## src/rtl/name_scroller_if.sv

```systemverilog
// Bus bundle for the seven-segment message scroller.
// Master writes the message and controls scrolling; slave drives the display.
interface name_scroller_if #(
  parameter int NUM_DIGITS = 4,
  parameter int MSG_LEN    = 8
);
  localparam int AW = (MSG_LEN > 1) ? $clog2(MSG_LEN) : 1;

  logic                    wr_en;
  logic [AW-1:0]           wr_addr;
  logic [3:0]              wr_data;
  logic                    mode;
  logic                    run;
  logic [7*NUM_DIGITS-1:0] hex;
  logic [AW-1:0]           offset;
  logic                    step;
  logic                    wrap;

  modport master (
    output wr_en, wr_addr, wr_data, mode, run,
    input  hex, offset, step, wrap
  );

  modport slave (
    input  wr_en, wr_addr, wr_data, mode, run,
    output hex, offset, step, wrap
  );
endinterface

```

## src/rtl/name_scroller.sv

```systemverilog
// Message buffer with a NUM_DIGITS-wide seven-segment window that is either
// static or scrolls left with wrap-around every TICK_DIV cycles.
module name_scroller #(
  parameter int NUM_DIGITS = 4,
  parameter int MSG_LEN    = 8,
  parameter int TICK_DIV   = 25000000
) (
  input  logic clk,
  input  logic reset,
  name_scroller_if.slave bus
);
  localparam int AW = (MSG_LEN > 1) ? $clog2(MSG_LEN) : 1;
  localparam int CW = (TICK_DIV > 1) ? $clog2(TICK_DIV) : 1;
  localparam int HW = 7 * NUM_DIGITS;

  localparam logic [AW:0]   ADDR_LIM = (AW+1)'(MSG_LEN);
  localparam logic [AW-1:0] OFF_LAST = AW'(MSG_LEN - 1);
  localparam logic [CW-1:0] CNT_LAST = CW'(TICK_DIV - 1);

  logic [3:0]    buf_q [MSG_LEN];
  logic [3:0]    buf_d [MSG_LEN];
  logic [AW-1:0] off_q, off_d;
  logic [CW-1:0] cnt_q, cnt_d;
  logic          step_q, step_d;
  logic          wrap_q, wrap_d;
  logic [HW-1:0] hex_q, hex_d;

  // Active-low segment pattern, bit 6 = g ... bit 0 = a.
  function automatic logic [6:0] seg7(input logic [3:0] code);
    logic [6:0] s;
    case (code)
      4'd0:    s = 7'b1000000;
      4'd1:    s = 7'b1111001;
      4'd2:    s = 7'b0100100;
      4'd3:    s = 7'b0110000;
      4'd4:    s = 7'b0011001;
      4'd5:    s = 7'b0010010;
      4'd6:    s = 7'b0000010;
      4'd7:    s = 7'b1111000;
      4'd8:    s = 7'b0000000;
      4'd9:    s = 7'b0010000;
      4'd10:   s = 7'b0001000;
      4'd11:   s = 7'b0000011;
      4'd12:   s = 7'b1000110;
      4'd13:   s = 7'b0100001;
      4'd14:   s = 7'b0000110;
      default: s = 7'b1111111;
    endcase
    return s;
  endfunction

  // Buffer index shown on digit k; digit NUM_DIGITS-1 (leftmost) shows offset.
  function automatic logic [AW-1:0] win_idx(input logic [AW-1:0] off, input int k);
    int t;
    t = (int'(off) + NUM_DIGITS - 1 - k) % MSG_LEN;
    return AW'(t);
  endfunction

  always_comb begin
    buf_d = buf_q;
    if (bus.wr_en && ({1'b0, bus.wr_addr} < ADDR_LIM)) begin
      buf_d[bus.wr_addr] = bus.wr_data;
    end
  end

  // Scroll control: counter runs only in scroll mode with run high.
  always_comb begin
    cnt_d  = cnt_q;
    off_d  = off_q;
    step_d = 1'b0;
    wrap_d = 1'b0;
    if (!bus.mode) begin
      cnt_d = '0;
      off_d = '0;
    end else if (bus.run) begin
      if (cnt_q == CNT_LAST) begin
        cnt_d  = '0;
        step_d = 1'b1;
        if (off_q == OFF_LAST) begin
          off_d  = '0;
          wrap_d = 1'b1;
        end else begin
          off_d = off_q + 1'b1;
        end
      end else begin
        cnt_d = cnt_q + 1'b1;
      end
    end
  end

  always_comb begin
    hex_d = '1;
    for (int k = 0; k < NUM_DIGITS; k++) begin
      hex_d[7*k +: 7] = seg7(buf_q[win_idx(off_q, k)]);
    end
  end

  always_ff @(posedge clk or posedge reset) begin
    if (reset) begin
      for (int i = 0; i < MSG_LEN; i++) buf_q[i] <= 4'd15;
      off_q  <= '0;
      cnt_q  <= '0;
      step_q <= 1'b0;
      wrap_q <= 1'b0;
      hex_q  <= '1;
    end else begin
      buf_q  <= buf_d;
      off_q  <= off_d;
      cnt_q  <= cnt_d;
      step_q <= step_d;
      wrap_q <= wrap_d;
      hex_q  <= hex_d;
    end
  end

  assign bus.hex    = hex_q;
  assign bus.offset = off_q;
  assign bus.step   = step_q;
  assign bus.wrap   = wrap_q;
endmodule
```

## src/flat_wrapper.sv

```systemverilog
// flat-port wrapper written by rule: the top's interface ports become plain ports
module name_scroller_flat 
#(
  parameter int NUM_DIGITS = 4,
  parameter int MSG_LEN    = 8,
  parameter int TICK_DIV   = 25000000
)
  (clk, reset, bus_wr_en, bus_wr_addr, bus_wr_data, bus_mode, bus_run, bus_hex, bus_offset, bus_step, bus_wrap);
  name_scroller_if #(.NUM_DIGITS(NUM_DIGITS), .MSG_LEN(MSG_LEN)) bus_i ();
  input  logic clk;
  input  logic reset;
  input wire logic [$bits(bus_i.wr_en)-1:0] bus_wr_en;
  input wire logic [$bits(bus_i.wr_addr)-1:0] bus_wr_addr;
  input wire logic [$bits(bus_i.wr_data)-1:0] bus_wr_data;
  input wire logic [$bits(bus_i.mode)-1:0] bus_mode;
  input wire logic [$bits(bus_i.run)-1:0] bus_run;
  output wire logic [$bits(bus_i.hex)-1:0] bus_hex;
  output wire logic [$bits(bus_i.offset)-1:0] bus_offset;
  output wire logic [$bits(bus_i.step)-1:0] bus_step;
  output wire logic [$bits(bus_i.wrap)-1:0] bus_wrap;
  assign bus_i.wr_en = bus_wr_en;
  assign bus_i.wr_addr = bus_wr_addr;
  assign bus_i.wr_data = bus_wr_data;
  assign bus_i.mode = bus_mode;
  assign bus_i.run = bus_run;
  assign bus_hex = bus_i.hex;
  assign bus_offset = bus_i.offset;
  assign bus_step = bus_i.step;
  assign bus_wrap = bus_i.wrap;
  name_scroller #(.NUM_DIGITS(NUM_DIGITS), .MSG_LEN(MSG_LEN), .TICK_DIV(TICK_DIV)) u_core (.clk(clk), .reset(reset), .bus(bus_i));
endmodule
```

## config.mk

```make
export PLATFORM = asap7
export DESIGN_NAME = name_scroller_flat
export DESIGN_NICKNAME = d
export VERILOG_FILES = /design/src/rtl/name_scroller_if.sv /design/src/rtl/name_scroller.sv /design/src/flat_wrapper.sv
export SDC_FILE = /design/constraint.sdc
export NUM_CORES = 1
export LEC_CHECK = 0
export BUFFER_PORTS_ARGS = -buffer_cell BUFx2_ASAP7_75t_R
export CORE_MARGIN = 1
export CORE_UTILIZATION = 48
export CORNER = TC
export CTS_CLUSTER_SIZE = 25
export DETAILED_ROUTE_END_ITERATION = 10
export GPL_TIMING_DRIVEN = 0
export PLACE_DENSITY = 0.69
export SKIP_CTS_REPAIR_TIMING = 1
export SLEW_MARGIN = 20
export SYNTH_ARGS = -nofsm -noshare
export SYNTH_HDL_FRONTEND = slang
export SYNTH_SLANG_ARGS = --single-unit
export TNS_END_PERCENT = 20
```

## constraint.sdc

```tcl
# times in ps, capacitances in fF
create_clock -name clk -period 1065 [get_ports clk]
set_clock_uncertainty 15 [all_clocks]
set_input_delay 53.25 -clock clk [delete_from_list [all_inputs] [get_ports clk]]
set_output_delay 53.25 -clock clk [all_outputs]
set_load 5 [all_outputs]
```

==> summary by stage <==
Pwr
The switching power total is between 0.1 and 0.15 mW. Summing internal, switching and leakage power gives between 0.3 and 0.4 mW. The switching power share of the total is 0.379. The cell-internal power is 0.192 mW.

In this run the power density over the cells is 3120 mW/mm^2. For this design the static power due to leakage is 71.4 nW. Across the VDD grid, the largest voltage drop is around 0.001 V.

The combinational fraction of design power is 0.420. The share of total power dissipated in the clock network is 0.197. Of the total power, registers draw 0.383.

Timing
The final max-slew violation count is 0. The part of the cycle the worst path needs is 0.350. Measured against its own limit, the worst slew margin works out to 0.688.

The tightest hold margin is roughly 4.6 ps. The final number of hold-violating endpoints is 0. Summed over all failing endpoints, the final setup total negative slack is 0 ps.

Setup violations remaining at the end of the flow were counted as 0. Timing would allow up to around 2700 MHz. Setup repair after global routing left no endpoint under its margin. The slew at the pin closest to its max-slew limit is between 90 and 100 ps. The routed design could run at a clock period as short as 373 ps.

Worst setup path
The most repeated library cell on the critical path is OR5x1. The worst setup path is captured at a flip-flop. For the worst flop-to-flop path, the logic depth is 5. STA classifies the critical path startpoint as a flip-flop. The setup slack on the worst flop-to-flop path is ~700 ps. The number of buffer and inverter instances along the worst setup path is 0. Walking the worst path, the cells encountered are OR4x1, OR5x1, OR5x1, AO21x1, OA211x2.

The slowest stage of the critical path belongs to the cell DFFASRHQNx1. The number of logic stages on the critical path including buffering is 5. At the worst endpoint, the required time is 1111 ps. The highest net fanout along the worst path is 9. The largest single stage delay on the critical path is around 80 ps.

The setup path with the least slack is of type flip-flop to flip-flop. The gate family responsible for the most delay along the worst path is simple AND/OR/NAND/NOR gates. Data arrives at the worst endpoint at between 400 and 500 ps.

Yosys
For this run, the leading register cell type out of synthesis is DFFASRHQNx1. For this run, the number of Yosys warnings is 1. Yosys attributes the largest share of cell area to DFFASRHQNx1 39%, NAND2x1 10%, OA211x2 8.6%. The part of the Yosys area used for sequential elements is 0.394. In this run the mean area of a mapped cell was around 0.13 sq um.

The number of storage elements in the synthesis netlist is 90. After synthesis the cells add up to slightly below 90 sq um. The share of synthesized area in the top cell type comes to 0.394. For this run, asynchronously set or reset flops after synthesis account for 1.00. The number of instances in the synthesized netlist is between 600 and 700.

The cell taking the most area after synthesis is DFFASRHQNx1. The post-synthesis cell type count is 35.

CTS
The H-tree generated during clock tree synthesis spans 3 levels. For the worst-skew pair, the clock arrives at the later sink with an insertion delay of approximately 68 ps. The total clock buffers created by CTS is 9. The CTS tree is built.

Clock-pin slew was measured on the worst setup and hold paths at about 27 ps. For this design, the sink count on the clock tree is 90. The clock root buffer master is BUFx4. No sink is reached through more buffers than the 2 on the longest clock path.

Die
For this configuration, the core starts out at a cell density of 0.489. After floorplanning, the core was divided into between 40 and 50 placement rows. The total core area is ~180 sq um. The vertical extent of the die is approximately 15 um.

The chip width is roughly 15 um. The die covers about 240 sq um. For this design the top-level I/O count stands at 45.

Cells and area
Of the cells placed in the final design, the portion with a size suffix greater than 1 is 0.339. The net count of the finished layout is 820. Counting the fill cells in the layout gives between 900 and 1000.

The repair_antennas step left the layout with diodes totalling 0. The finished cells cover 99.3 sq um. Compared with the post-synthesis result, the final layout area differs by 14.7%.

Run status
The flow ran to the end, and the final reports show no timing, DRC or antenna violations.

Drt
The number of DRC violations after detailed-routing iteration 0 is 239. Detailed routing placed a total of ~900 um of wire on M3. The vias per cell is 7.15. The detailed router put a total of just under 700 um of wire on M2. The number of design rule violations left after detail routing is 0. For this block, the routed nets add up to 1.76 mm of wire.

The first-pass iteration count of the detailed router is 4. The detail route stage leaves a number of antenna-violating nets equal to 0. The routed layout has ~6500 vias. The M4 wire length is 138 um. The detail-routed net length per standard cell is 1.94 um.

Placement
The number of I/O port buffers is between 40 and 50. The final estimated routing congestion in global placement is approximately 0.6. The estimated wirelength of the detail-placed design is 1.35 mm. Once placement finished, the instance area stood at around 97 sq um.

GRT
The total overflow left after global routing is 0. For this run, global-route usage on M3 was measured as 0.183. The most heavily used metal layer in global routing is M2. The global-route wire length before repair is roughly 2.8 mm. The number of global-route vias before repair is 5905. Across every metal layer, demand over resource in global routing totals 0.0902.

For this run, global-route usage on M2 was measured as 0.207. The pin count of the biggest net entering global routing is 36. In the global route stage, M4 resource usage came out at 0.0202.

Hold path
The classification of the worst-slack hold path is input port to flip-flop. Along the worst hold path, the cell count comes to 2.

Job
The max capacitance violation total is 0.
## through the flow
stage / cells / worst slack [ps] / utilization
finish: 911 / 692 / 0.560
global route: 911 / 686 / 0.560
CTS: 909 / 696 / 0.560
detailed placement: 893 / 699 / 0.550
global placement: 891 / 451 / 0.545
floorplan: 749 / 551 / -
## cell usage after synthesis (2+ instances only)
master,number
AO22x1,4
INVx1,87
AOI21x1,4
OR5x1,5
XOR2x2,2
OR4x1,18
AO32x1,2
AOI211x1,2
AND3x1,25
AO21x1,19
OAI21x1,7
OR2x2,5
BUFx3,6
AOI221x1,4
AO211x2,2
DFFASRHQNx1,90
NAND2x1,101
XNOR2x2,13
OR3x1,45
NOR2x1,6
NOR3x1,3
AO221x1,12
BUFx2,29
OA211x2,64
AND4x1,11
OA21x2,47
AND2x2,39
## flip-flops by register name, summed over array words and instances (netlist names)
signal and cells:
u_core.buf_q 32, u_core.bus.hex 28, u_core.cnt_q 25, u_core.bus.offset 3, u_core.bus.step 1, u_core.bus.wrap 1
## layout make-up
class,count,area (sq um),share of cell area
multi-input cells,445,45.8,0.461
clock inverters,3,0.248,0.00250
tie cells,90,3.94,0.0396
clock buffers,13,1.55,0.0156
repair buffers,48,4.11,0.0414
inverters,88,3.91,0.0393
plain buffers,36,2.78,0.0280
well taps,98,2.86,0.0288
flip-flops and latches,90,34.1,0.344
## layer usage
metal / vias to the layer above / share of wire
M7: - / 0
M6: 0 / 0
M5: 0 / 0.031
M4: 63 / 0.078
M3: 389 / 0.51
M2: 3570 / 0.38
M1: 2491 / -
## cells by family (layout without fill, tap and decap cells)
kind of cell | count (synthesis) | count (layout) | share of synthesized area
AND/OR/NAND/NOR | 260 | 260 | 0.272
AO/OA/AOI/OAI | 169 | 169 | 0.227
buffers and inverters | 124 | 188 | 0.0768
flip-flops | 90 | 90 | 0.394
XOR/XNOR | 16 | 16 | 0.0298
other | 1 | 90 | 0.000505
## power by group through the flow
stage               combinational [mW]  clock (mW)  sequential, mW
floorplan                        0.107           0           0.119
global placement                 0.127           0           0.121
detailed placement               0.130           0           0.121
CTS                              0.130      0.0621           0.119
global route                     0.136      0.0652           0.119
finish                           0.130      0.0609           0.119
## worst paths after layout
path | startpoint | end
min | bus_wr_data[1] | u_core.buf_q[25]
min in group asynchronous | reset | u_core.bus.wrap
min reg2reg | u_core.cnt_q[4] | u_core.cnt_q[4]
max in group asynchronous | reset | u_core.buf_q[9]
max reg2reg | u_core.cnt_q[11] | u_core.cnt_q[14]
max | u_core.cnt_q[11] | u_core.cnt_q[14]
## worst register-to-register path, stage by stage (launching register included)
cell and delay (ps):
DFFASRHQNx1 80, OR4x1 60, OR5x1 53, OR5x1 56
AO21x1 48, OA211x2 54
## cell usage in the layout, fill, tap and decap left out, drive strengths merged, types with 3 or more instances in the layout
cell type and instances:
OR3 45, AND2 39, OA21 47, AO22 4, AND3 26, OA211 64
AOI21 4, NOR2 6, AO21 19, OR4 18, AOI221 4, XNOR2 14
OR5 5, DFFASRHQN 90, INV 91, NAND2 101, AO221 12, OAI21 7
TIEHI 90, NOR3 3, AND4 11, OR2 5, BUF 97
Power figures use the tool's default switching activity.
